## src/rtl/pwm_capture_if.sv

```systemverilog
// PWM capture bus: sampled input plus measurement results.
// Duty fields exist only when PWM_CAP_DUTY_EN is defined.
interface pwm_capture_if #(
  parameter int CNT_W = 16
);
  logic             pwm_in;
  logic [CNT_W-1:0] period_out;
  logic [CNT_W-1:0] high_out;
  logic             valid_out;
  logic             overflow_out;
`ifdef PWM_CAP_DUTY_EN
  logic [7:0]       duty_out;
  logic             duty_valid_out;

  modport master (
    input  pwm_in,
    output period_out, high_out,
    output valid_out, overflow_out,
    output duty_out, duty_valid_out
  );
  modport slave (
    output pwm_in,
    input  period_out, high_out,
    input  valid_out, overflow_out,
    input  duty_out, duty_valid_out
  );
`else
  modport master (
    input  pwm_in,
    output period_out, high_out,
    output valid_out, overflow_out
  );
  modport slave (
    output pwm_in,
    input  period_out, high_out,
    input  valid_out, overflow_out
  );
`endif
endinterface

```

## src/rtl/pwm_capture.sv

```systemverilog
// PWM capture: measures period/high time of an async PWM input.
// PWM_CAP_DUTY_EN adds an 8-step restoring divider for duty_out.
module pwm_capture #(
  parameter int CNT_W       = 16,
  parameter int SYNC_STAGES = 2
) (
  input  logic           clk_in,
  input  logic           rst_in,
  pwm_capture_if.master  bus
);

  typedef enum logic [1:0] {
    IDLE  = 2'd0,
    ARMED = 2'd1,
    LOW   = 2'd2
  } state_t;

  localparam logic [CNT_W-1:0] CNT_MAX = '1;

  logic [SYNC_STAGES-1:0] sync;
  logic                   s;
  logic                   s_d;
  logic                   rise;
  logic                   fall;
  logic                   rise_q;
  logic                   fall_q;
  logic [CNT_W-1:0]       cnt;
  logic [CNT_W-1:0]       h_tmp;
  state_t                 state;
  state_t                 state_nx;
  logic                   ld_h;
  logic                   ld_out;
  logic                   ovf;
  logic                   tmo;

  assign s    = sync[SYNC_STAGES-1];
  assign rise = s & ~s_d;
  assign fall = ~s & s_d;

  // edges are registered once so the strobe lands SYNC_STAGES+1 after sampling
  always_ff @(posedge clk_in) begin
    if (rst_in) begin
      sync   <= '0;
      s_d    <= 1'b0;
      rise_q <= 1'b0;
      fall_q <= 1'b0;
    end else begin
      sync   <= {sync[SYNC_STAGES-2:0], bus.pwm_in};
      s_d    <= s;
      rise_q <= rise;
      fall_q <= fall;
    end
  end

  always_ff @(posedge clk_in) begin
    if (rst_in) begin
      cnt <= '0;
    end else if (rise_q) begin
      cnt <= {{(CNT_W-1){1'b0}}, 1'b1};
    end else if (cnt != CNT_MAX) begin
      cnt <= cnt + 1'b1;
    end
  end

  assign tmo = (cnt == CNT_MAX) & ~rise_q & ~fall_q;

  always_ff @(posedge clk_in) begin
    if (rst_in) begin
      state <= IDLE;
    end else begin
      state <= state_nx;
    end
  end

  always_comb begin
    state_nx = state;
    ld_h     = 1'b0;
    ld_out   = 1'b0;
    ovf      = 1'b0;
    unique case (state)
      IDLE: begin
        if (rise_q) state_nx = ARMED;
      end
      ARMED: begin
        if (fall_q) begin
          ld_h     = 1'b1;
          state_nx = LOW;
        end else if (tmo) begin
          ovf      = 1'b1;
          state_nx = IDLE;
        end
      end
      LOW: begin
        if (rise_q) begin
          ld_out   = 1'b1;
          state_nx = ARMED;
        end else if (tmo) begin
          ovf      = 1'b1;
          state_nx = IDLE;
        end
      end
      default: state_nx = IDLE;
    endcase
  end

  always_ff @(posedge clk_in) begin
    if (rst_in) begin
      h_tmp            <= '0;
      bus.period_out   <= '0;
      bus.high_out     <= '0;
      bus.valid_out    <= 1'b0;
      bus.overflow_out <= 1'b0;
    end else begin
      bus.valid_out    <= ld_out;
      bus.overflow_out <= ovf;
      if (ld_h) h_tmp <= cnt;
      if (ld_out) begin
        bus.period_out <= cnt;
        bus.high_out   <= h_tmp;
      end
    end
  end

`ifdef PWM_CAP_DUTY_EN
  logic [CNT_W-1:0] rem;
  logic [CNT_W-1:0] dvs;
  logic [7:0]       quo;
  logic [2:0]       it;
  logic             busy;
  logic [CNT_W:0]   rem_sh;
  logic [CNT_W:0]   rem_nx;
  logic             q_bit;

  // high < period, so the remainder always fits CNT_W bits
  always_comb begin
    rem_sh = {rem, 1'b0};
    q_bit  = (rem_sh >= {1'b0, dvs});
    rem_nx = q_bit ? (rem_sh - {1'b0, dvs}) : rem_sh;
  end

  always_ff @(posedge clk_in) begin
    if (rst_in) begin
      rem                <= '0;
      dvs                <= '0;
      quo                <= '0;
      it                 <= '0;
      busy               <= 1'b0;
      bus.duty_out       <= '0;
      bus.duty_valid_out <= 1'b0;
    end else begin
      bus.duty_valid_out <= 1'b0;
      if (ld_out) begin
        rem  <= h_tmp;
        dvs  <= cnt;
        quo  <= '0;
        it   <= '0;
        busy <= 1'b1;
      end else if (busy) begin
        rem <= rem_nx[CNT_W-1:0];
        quo <= {quo[6:0], q_bit};
        it  <= it + 1'b1;
        if (it == 3'd7) begin
          busy               <= 1'b0;
          bus.duty_out       <= {quo[6:0], q_bit};
          bus.duty_valid_out <= 1'b1;
        end
      end
    end
  end
`endif

endmodule
```

## src/flat_wrapper.sv

```systemverilog
// flat-port wrapper written by rule: the top's interface ports become plain ports
module pwm_capture_flat 
#(
  parameter int CNT_W       = 16,
  parameter int SYNC_STAGES = 2
)
  (clk_in, rst_in, bus_pwm_in, bus_period_out, bus_high_out, bus_valid_out, bus_overflow_out);
  pwm_capture_if #(.CNT_W(CNT_W)) bus_i ();
  input  logic clk_in;
  input  logic rst_in;
  input wire logic [$bits(bus_i.pwm_in)-1:0] bus_pwm_in;
  output wire logic [$bits(bus_i.period_out)-1:0] bus_period_out;
  output wire logic [$bits(bus_i.high_out)-1:0] bus_high_out;
  output wire logic [$bits(bus_i.valid_out)-1:0] bus_valid_out;
  output wire logic [$bits(bus_i.overflow_out)-1:0] bus_overflow_out;
  assign bus_i.pwm_in = bus_pwm_in;
  assign bus_period_out = bus_i.period_out;
  assign bus_high_out = bus_i.high_out;
  assign bus_valid_out = bus_i.valid_out;
  assign bus_overflow_out = bus_i.overflow_out;
  pwm_capture #(.CNT_W(CNT_W), .SYNC_STAGES(SYNC_STAGES)) u_core (.clk_in(clk_in), .rst_in(rst_in), .bus(bus_i));
endmodule
```

## config.mk

```make
export PLATFORM = ihp-sg13g2
export DESIGN_NAME = pwm_capture_flat
export DESIGN_NICKNAME = d
export VERILOG_FILES = /design/src/rtl/pwm_capture_if.sv /design/src/rtl/pwm_capture.sv /design/src/flat_wrapper.sv
export SDC_FILE = /design/constraint.sdc
export NUM_CORES = 1
export LEC_CHECK = 0
export ABC_AREA = 1
export ABC_CLOCK_PERIOD_IN_PS = 1850
export BUFFER_PORTS_ARGS = -buffer_cell sg13g2_buf_1
export CAP_MARGIN = 20
export CORE_AREA = 18 18 156 91
export DETAILED_ROUTE_END_ITERATION = 7
export DIE_AREA = 0 0 174 109
export PLACE_DENSITY = 0.89
export SETUP_SLACK_MARGIN = 0.5
export SYNTH_ARGS = -nofsm -noshare
export SYNTH_HDL_FRONTEND = slang
export SYNTH_SLANG_ARGS = --single-unit
```

## constraint.sdc

```tcl
create_clock -name clk_in -period 1.85 [get_ports clk_in]
set_input_delay 0.2775 -clock clk_in [delete_from_list [all_inputs] [get_ports clk_in]]
set_output_delay 0.2775 -clock clk_in [all_outputs]
set_load 0.02 [all_outputs]
```

==> impl_metrics.ini, run 1 <==
[clocking]
postCtsHoldBufs = 0
clk_pin_slew_worst_paths_ps = 30
cts_sinks = 73
clk_path_buf_depth = 2
insertion_delay_ps = 340
clockRootBuffer = buf_4
cts_tree = built
cts_made_buffers = 17
htreeDepth = 4

[placement]
gp_congestion = 0.489
place_hpwl_mm = 7.45
portBuffers = 36
dp_cells = 439

[power]
power_density_nw_per_um2 = 461
peakVddDrop_mv = 19.8
power_leakage_nw = 211

[timing]
hold_viol = 0
fin_skew_ps = 4.55
layout_min_cycle_time_ps = 1320
slew_violations = 0
max_freq_ghz = 0.760
setup_viol = 0
max_slew_margin_pct = 92.0
max_slew.worst_pin.slew_ps = 201
grt_setup_unrepaired = yes
fin_crit_sh_pct = 71.2
final.setup.tns_ps = 0
drv_fanout = 1

[detailed_routing]
drtIter0Drc = 144
vias = 2658
wl_per_cell_um = 20.8
firstDrtPassIters = 4
routed_wl_mm = 10.2
ant_nets = 0
drt-vias-per-instance = 5.44
remaining_drc_errors = 0

[logic_synthesis]
avgSynthCellArea_um2 = 17.4
synth-seq-cells = 73
ys_top_cells_by_area = dfrbpq_1 (63%), a21oi_1 (9.3%), o21ai_1 (8.0%)
yosysSeqAreaShare_pct = 63.3
synth_top_cell_area_share_pct = 63.3
yosysUniqueCellTypes = 22
syn_inst = 324
yosysTopAreaCell = dfrbpq_1
synth_area_um2 = 5650
ys_warn_count = 1

[min_path]
hp-start = bus_pwm_in
worstHoldEndpoint = u_core.sync[0]
hp-class = in -> reg
hold_depth = 2

[global_routing]
grt_use_total_pct = 7.42
grt.overflow.total = 0
grt_max_degree = 17
antenna_found_initial = 0
grt_pass1_wl_mm = 16.3
grt_pass1_vias = 2627

[floorplanning]
io_pins = 37
nWellTaps = 0
fp.dieArea_um2 = 19000
initial_core_util_pct = 57.1
die_x_um = 174
fp-row-count = 19
coreArea_um2 = 9890
die_y_um = 109

[worst_setup_path]
critical_path_class = reg -> reg
rr_worst_depth = 10
r2r_end = u_core.cnt[8]
endpoint_kind = flip-flop
r2r_start = u_core.cnt[4]
reg2reg_slack_ps = 530
arrival_ps = 1540
critPathLaunch = u_core.cnt[4]
crit_fanout = 4
crit_required_ps = 2070
cp-start-kind = flip-flop

[flow_run]
drv_cap = 0

[finish]
final_layout_size_suffix_gt1_share_pct = 10.4
syn_to_final_growth_pct = 26.9
instances_no_fill = 489
antennaDiodeCount = 0
final_nets = 487

[run_status]
outcome = finished, violations left
violations = max-fanout violations
where the power goes:
group	total [mW]	internal, mW	switching [mW]
clock network	1.08	0.663	0.422
registers	2.15	2.15	0.00400
logic	0.0639	0.0142	0.0496
worst max-delay path by stage:
stage                     slack (ps)        endpoint  depth (start not counted)
after global placement           470   u_core.cnt[2]                         10
after floorplan                  700  u_core.cnt[10]                          9
after global routing             440   u_core.cnt[3]                         10
after CTS                        500   u_core.cnt[2]                         10
final                            530   u_core.cnt[8]                         10
after detailed placement         350   u_core.cnt[2]                         10
layout make-up:
| cell class | count | area (um2) |
|---|---|---|
| sequential | 73 | 3590 |
| fill | 426 | 2730 |
| multi-input combinational | 187 | 1710 |
| timing repair buffer | 87 | 653 |
| tie | 73 | 530 |
| clock buffer | 17 | 392 |
| inverter | 45 | 250 |
| clock inverter | 7 | 38.1 |
synth_stat cells:
| cell | n |
|---|---|
| buf_1 | 16 |
| nor3_1 | 7 |
| nor2_1 | 14 |
| nand2_2 | 4 |
| inv_1 | 44 |
| and2_1 | 1 |
| xnor2_1 | 1 |
| dfrbpq_1 | 73 |
| and3_1 | 1 |
| nand4_1 | 1 |
| nand2_1 | 29 |
| a21oi_1 | 58 |
| o21ai_1 | 50 |
| nor2b_1 | 7 |
| nor4_2 | 1 |
| nor3_2 | 2 |
| nand3_1 | 8 |
| tiehi | 1 |
| inv_2 | 1 |
| nor2_2 | 2 |
| buf_4 | 2 |
| a21o_1 | 1 |
per-stage QoR:
step	worst slack, ps	power, mW	area [um2]	utilization [%]	hold WS (ps)
after floorplan	698	2.21	6170	-	233
after global routing	442	3.40	7160	72.4	69.1
final	534	3.30	7160	72.4	88.8
after detailed placement	347	2.23	6470	65.4	251
after global placement	471	2.22	6470	65.4	239
after CTS	499	3.30	6990	70.6	76.1
worst max-delay path, stage by stage, from the launching register on:
cell	delay, ps
dfrbpq_2	190
nand2_2	60
nor2_2	90
nand2_2	100
nor3_2	160
nand3_1	150
nor3_2	190
buf_1	120
nor3_1	40
nor2b_1	60
nor2_1	30
placed cells by master (no fill, tap or decap), drive strengths merged, types with 7 or more instances in the layout:
cell type  count
nand3          8
a21oi         58
nor2b          7
dfrbpq        73
o21ai         50
inv           52
buf          104
nor2          16
nand2         33
tiehi         73
nor3           9
registers in the layout, indices dropped and copies added (netlist names):
signal,flops
u_core.sync,2
u_core.s_d,1
u_core.bus.overflow_out,1
u_core.state,2
u_core.fall_q,1
u_core.cnt,16
u_core.h_tmp,16
u_core.bus.valid_out,1
u_core.bus.period_out,16
u_core.bus.high_out,16
u_core.rise_q,1
routing by layer:
layer	GRT usage [%]	wire length [um]	vias up
Metal1	-	-	1382
Metal2	17.9	5120	1173
Metal3	12.4	4640	101
Metal4	0.0481	402	2
Metal5	0	1	-
kinds of logic (layout without fill, tap and decap cells):
group	count (synthesis)	after routing	synth area share [%]
AO/OA/AOI/OAI	109	109	17.6
XOR/XNOR	1	1	0.257
buffers and inverters	63	156	6.94
flip-flops	73	73	63.3
other	1	73	0.129
AND/OR/NAND/NOR	77	77	11.8
timing repair:
item,4_1_cts,5_1_grt
pin swaps,4,12
setup endpoints to repair,28,35
resized for setup,4,20
cloned,0,0
setup buffers,10,16
Power figures use the tool's default switching activity.
==> run 2, diff against run 1 <==
--- a/config.mk
+++ b/config.mk
@@ -6,13 +6,13 @@
 export NUM_CORES = 1
 export LEC_CHECK = 0
 export ABC_AREA = 1
-export ABC_CLOCK_PERIOD_IN_PS = 1850
+export ABC_CLOCK_PERIOD_IN_PS = 1300
 export BUFFER_PORTS_ARGS = -buffer_cell sg13g2_buf_1
 export CAP_MARGIN = 20
-export CORE_AREA = 18 18 156 91
+export CORE_AREA = 18 18 160 93
 export DETAILED_ROUTE_END_ITERATION = 7
-export DIE_AREA = 0 0 174 109
-export PLACE_DENSITY = 0.89
+export DIE_AREA = 0 0 178 111
+export PLACE_DENSITY = 0.85
 export SETUP_SLACK_MARGIN = 0.5
 export SYNTH_ARGS = -nofsm -noshare
 export SYNTH_HDL_FRONTEND = slang
==> constraint.sdc (replaced) <==
create_clock -name clk_in -period 1.3 [get_ports clk_in]
set_input_delay 0.195 -clock clk_in [delete_from_list [all_inputs] [get_ports clk_in]]
set_output_delay 0.195 -clock clk_in [all_outputs]
set_load 0.02 [all_outputs]
==> run 2 against run 1 <==
Compared with the run above:
- the flow finishes with violations (max-fanout violations, negative setup slack)
- combinational power up 99%
- flip-flop and latch count unchanged
- clock skew up 1.3 ps
- critical path depth unchanged
- critical path type unchanged
- highest routed layer unchanged
==> impl_metrics.ini, run 2 (synthesis gave the netlist of run 1 again) <==
[detailed_routing]
wl_metal2_mm = 8.70
drt-vias-per-instance = 6.40
drtIter0Drc = 433
wl_metal4_mm = 1.86
firstDrtPassIters = 5
ant_nets = 0
vias = 3373
routed_wl_mm = 17.4
wl_per_cell_um = 32.9
wl_metal3_mm = 6.76
remaining_drc_errors = 0

[floorplanning]
nWellTaps = 0
initial_core_util_pct = 55.5
coreArea_um2 = 10200
die_x_um = 178
fp.dieArea_um2 = 19800
die_y_um = 111
fp-row-count = 19
io_pins = 37

[finish]
fin_area_um2 = 9310
syn_to_final_growth_pct = 64.9
final_common_cell = tiehi
final_cell_mix = tiehi (73), o21ai_1 (50), inv_1 (46), buf_8 (46), buf_1 (45)
final_layout_size_suffix_gt1_share_pct = 36.1
final_nets = 525
instances_no_fill = 527
antennaDiodeCount = 0
final_util_pct = 91.6

[timing]
drv_fanout = 1
grt_setup_unrepaired = yes
fin_skew_ps = 5.89
max_freq_ghz = 0.687
timing.hold.ws_ps = 45.5
max_slew.worst_pin.slew_ps = 262
setup_viol = 17
layout_min_cycle_time_ps = 1460
setup_ws_ps = -156
slew_violations = 0
max_slew_margin_pct = 89.5
fin_crit_sh_pct = 112
final.setup.tns_ps = -1690
hold_viol = 0

[clocking]
cts_sinks = 73
insertion_delay_ps = 300
clk_path_buf_depth = 2
cts_made_buffers = 17
postCtsHoldBufs = 0
clk_pin_slew_worst_paths_ps = 30
clockRootBuffer = buf_8
cts_tree = built
htreeDepth = 4

[worst_setup_path]
crit_family = simple AND/OR/NAND/NOR gates
crit_fanout = 4
rr_worst_depth = 10
crit_required_ps = 1480
reg2reg_slack_ps = -160
endpoint_kind = flip-flop
path_cells = nand2_2 > inv_2 > nand2_2 > nor3_2 > nand3_1 > nor3_2 > buf_2 > nor3_1 > nor2b_1 > nor2_1
r2r_start = u_core.cnt[7]
arrival_ps = 1630
cpPeakStageDelay_ps = 260
cp.buffers_inverters = 2
r2r_end = u_core.cnt[8]
critical_path_class = reg -> reg
cpMaxStageDelayCell = nor3_2
cp-start-kind = flip-flop

[min_path]
hp-class = in -> reg
hp-start = bus_pwm_in
worstHoldEndpoint = u_core.sync[0]
hold_depth = 2

[power]
power_leakage_nw = 181
fin_total_pwr_mw = 5.88
power_density_nw_per_um2 = 631
peakVddDrop_mv = 14.6

[run_status]
violations = max-fanout violations, negative setup slack
outcome = finished, violations left

[global_routing]
grt_use_total_pct = 9.65
grt_pass1_vias = 3001
grt.overflow.total = 0
grt_pass1_wl_mm = 21.2
grt_max_degree = 17
antenna_found_initial = 0

[placement]
gp_congestion = 0.491
placed_area_um2 = 6580
place_hpwl_mm = 7.77
portBuffers = 36
dp_cells = 446
pre_cts_slack_ps = -0.196

[flow_run]
drv_cap = 0
-- run 2: changes by cell type in the layout (fill, tap and decap cells not counted), sizes merged --
cell | previous run | this run
buf | 104 | 142
-- run 2: repair_timing --
action                                  in CTS  in global routing
setup buffers                               37                 20
gates resized for setup                    112                113
pin swaps                                   13                 15
gates cloned                                 0                  0
endpoints found under the setup margin      98                 96
-- run 2: worst max path at each step --
stage                       start              end  cells after the start
global route        u_core.cnt[8]  u_core.state[1]                      9
finish              u_core.cnt[7]    u_core.cnt[8]                     10
detailed placement  u_core.cnt[1]  u_core.state[0]                      9
global placement    u_core.cnt[1]  u_core.state[1]                      9
floorplan           u_core.cnt[1]    u_core.cnt[8]                      9
CTS                 u_core.cnt[3]    u_core.cnt[8]                     10
-- run 2: where the power goes --
part	switching (mW)	total [mW]	internal [mW]
Combinational	0.0968	0.127	0.0297
Sequential	0.00649	3.07	3.06
Clock	0.826	2.68	1.86
Total	0.930	5.88	4.95
-- run 2: cell type report --
type	count	area [um2]
multi-input combinational	187	1860
clock inverter	7	38.1
clock buffer	17	749
tie	73	530
fill	203	858
inverter	45	270
sequential	73	3640
timing repair buffer	125	2220
-- run 2: per-layer routing --
metal   up-vias  global-route usage [%]  share of wire [%]
Metal1     1463                       -                  -
Metal2     1633                    25.7                 50
Metal3      271                    13.3                 39
Metal4        6                    1.25                 11
Metal5        -                       0               0.21
==> run 3, diff against run 2 <==
--- a/config.mk
+++ b/config.mk
@@ -6,7 +6,7 @@
 export NUM_CORES = 1
 export LEC_CHECK = 0
 export ABC_AREA = 1
-export ABC_CLOCK_PERIOD_IN_PS = 1300
+export ABC_CLOCK_PERIOD_IN_PS = 1500
 export BUFFER_PORTS_ARGS = -buffer_cell sg13g2_buf_1
 export CAP_MARGIN = 20
 export CORE_AREA = 18 18 160 93
==> constraint.sdc (replaced) <==
create_clock -name clk_in -period 1.5 [get_ports clk_in]
set_input_delay 0.225 -clock clk_in [delete_from_list [all_inputs] [get_ports clk_in]]
set_output_delay 0.225 -clock clk_in [all_outputs]
set_load 0.02 [all_outputs]
==> run 3 against run 2 <==
Compared with the run above:
- the run ends with max-fanout violations unresolved
- setup slack better by 330 ps
- critical path depth unchanged
- total power down 13%
- final cell count up 0.95%
- via count down 12%
- sequential power down 13%
- flip-flop and latch count unchanged
- global-route usage down 1.1 points
==> impl_metrics.ini, run 3 (synthesis gave the netlist of run 1 again) <==
[run_status]
outcome = finished, violations left
violations = max-fanout violations

[clocking]
htreeDepth = 4
clk_pin_slew_worst_paths_ps = 30
cts_sinks = 73
insertion_delay_ps = 290
postCtsHoldBufs = 0
clk_path_buf_depth = 2
cts_made_buffers = 17
clockRootBuffer = buf_8
cts_tree = built

[timing]
layout_min_cycle_time_ps = 1330
timing.hold.ws_ps = 75.1
hold_viol = 0
drv_fanout = 1
max_slew_margin_pct = 87.3
max_freq_ghz = 0.755
fin_crit_sh_pct = 88.3
slew_violations = 0
max_slew.worst_pin.slew_ps = 319
setup_ws_ps = 175
final.setup.tns_ps = 0
setup_viol = 0
fin_skew_ps = 6.81
grt_setup_unrepaired = yes

[finish]
antennaDiodeCount = 0
final_cell_mix = buf_1 (103), tiehi (73), dfrbpq_1 (64)
register_area_um2 = 3590
syn_to_final_growth_pct = 42.4
fillers = 352
final_common_cell = buf_1
final_layout_size_suffix_gt1_share_pct = 18.6
multi_input_area_um2 = 1800
fin_area_um2 = 8040
final_nets = 522

[detailed_routing]
wl_per_cell_um = 24.3
firstDrtPassIters = 4
wl_metal3_mm = 5.15
wl_metal4_um = 835
ant_nets = 0
drt-vias-per-instance = 5.56
wl_metal2_mm = 6.92
vias = 2957
routed_wl_mm = 12.9
remaining_drc_errors = 0
drtIter0Drc = 251

[floorplanning]
die_y_um = 111
initial_core_util_pct = 55.5
fp.dieArea_um2 = 19800
coreArea_um2 = 10200
fp-row-count = 19
nWellTaps = 0
die_x_um = 178
io_pins = 37

[placement]
gp_congestion = 0.479
pre_cts_slack_ps = 136
portBuffers = 36
placed_area_um2 = 6520
place_hpwl_mm = 7.59

[global_routing]
antenna_found_initial = 0
grt_pass1_wl_mm = 19.0
grt_use_total_pct = 8.55
grt_max_degree = 17
grt_pass1_vias = 2857
grt.overflow.total = 0

[min_path]
hold_depth = 2
hp-class = in -> reg
hp-start = bus_pwm_in
worstHoldEndpoint = u_core.sync[0]

[power]
power_leakage_nw = 202
fin_total_pwr_mw = 5.10
switching_share_pct = 14.9
power_frac_comb_pct = 1.8
peakVddDrop_mv = 15.9
p_seq_share_pct = 52.1
switching_power_mw = 0.761
intPower_mw = 4.34
power_density_nw_per_um2 = 635
clkPwrFrac_pct = 46.1

[worst_setup_path]
arrival_ps = 1510
critical_path_class = reg -> reg
endpoint_kind = flip-flop
crit_fanout = 5
crit_required_ps = 1680
critPathLaunch = u_core.cnt[1]
cp-start-kind = flip-flop
r2r_end = u_core.cnt[2]
reg2reg_slack_ps = 170
r2r_start = u_core.cnt[1]
rr_worst_depth = 10

[flow_run]
drv_cap = 0
run 3: layout make-up:
cell class / count / share of cell area (%)
clock buffer: 25 / 10.0
clock inverter: 7 / 0.474
inverter: 45 / 3.27
multi-input combinational: 187 / 22.3
sequential: 73 / 44.7
tie: 73 / 6.59
timing repair buffer: 122 / 12.6
run 3: timing repair:
item,4_1_cts,5_1_grt
setup buffers,46,13
pin swaps,15,15
resized for setup,30,40
setup endpoints to repair,61,60
run 3: stage by stage:
step	instances	utilization (%)
4_1_cts	519	76.7
3_5_place_dp	441	64.1
2_1_floorplan	396	-
3_3_place_gp	441	64.1
5_1_grt	532	79.1
6_report	532	79.1
run 3: routing by layer:
metal,global-route usage (%),part of all wire [%]
Metal5,0,0.26
Metal4,0.346,6.5
Metal2,21.9,53
Metal3,13.0,40
run 3: power by group through the flow:
stage                     Sequential (mW)  Clock, mW  Combinational [mW]
after floorplan                      2.68          0              0.0561
after detailed placement             2.68          0              0.0722
after global routing                 2.66       2.47               0.105
after global placement               2.68          0              0.0704
final                                2.66       2.35              0.0936
after CTS                            2.66       2.37              0.0760
run 3: worst max path at each step:
stage	end	depth (start not counted)
3_3_place_gp	u_core.state[1]	9
4_1_cts	u_core.cnt[5]	9
6_report	u_core.cnt[2]	10
2_1_floorplan	u_core.cnt[8]	9
3_5_place_dp	u_core.state[1]	9
5_1_grt	u_core.cnt[11]	10
run 3: worst max-delay path: stages, from the launching register on:
cell      delay (ps)
dfrbpq_2         190
nand2_2           60
nor2_2            70
nand2_2           80
nor4_2           180
nand4_1          200
buf_2            160
buf_2             90
nand2_2           40
nand2_2           50
nor2b_2           90
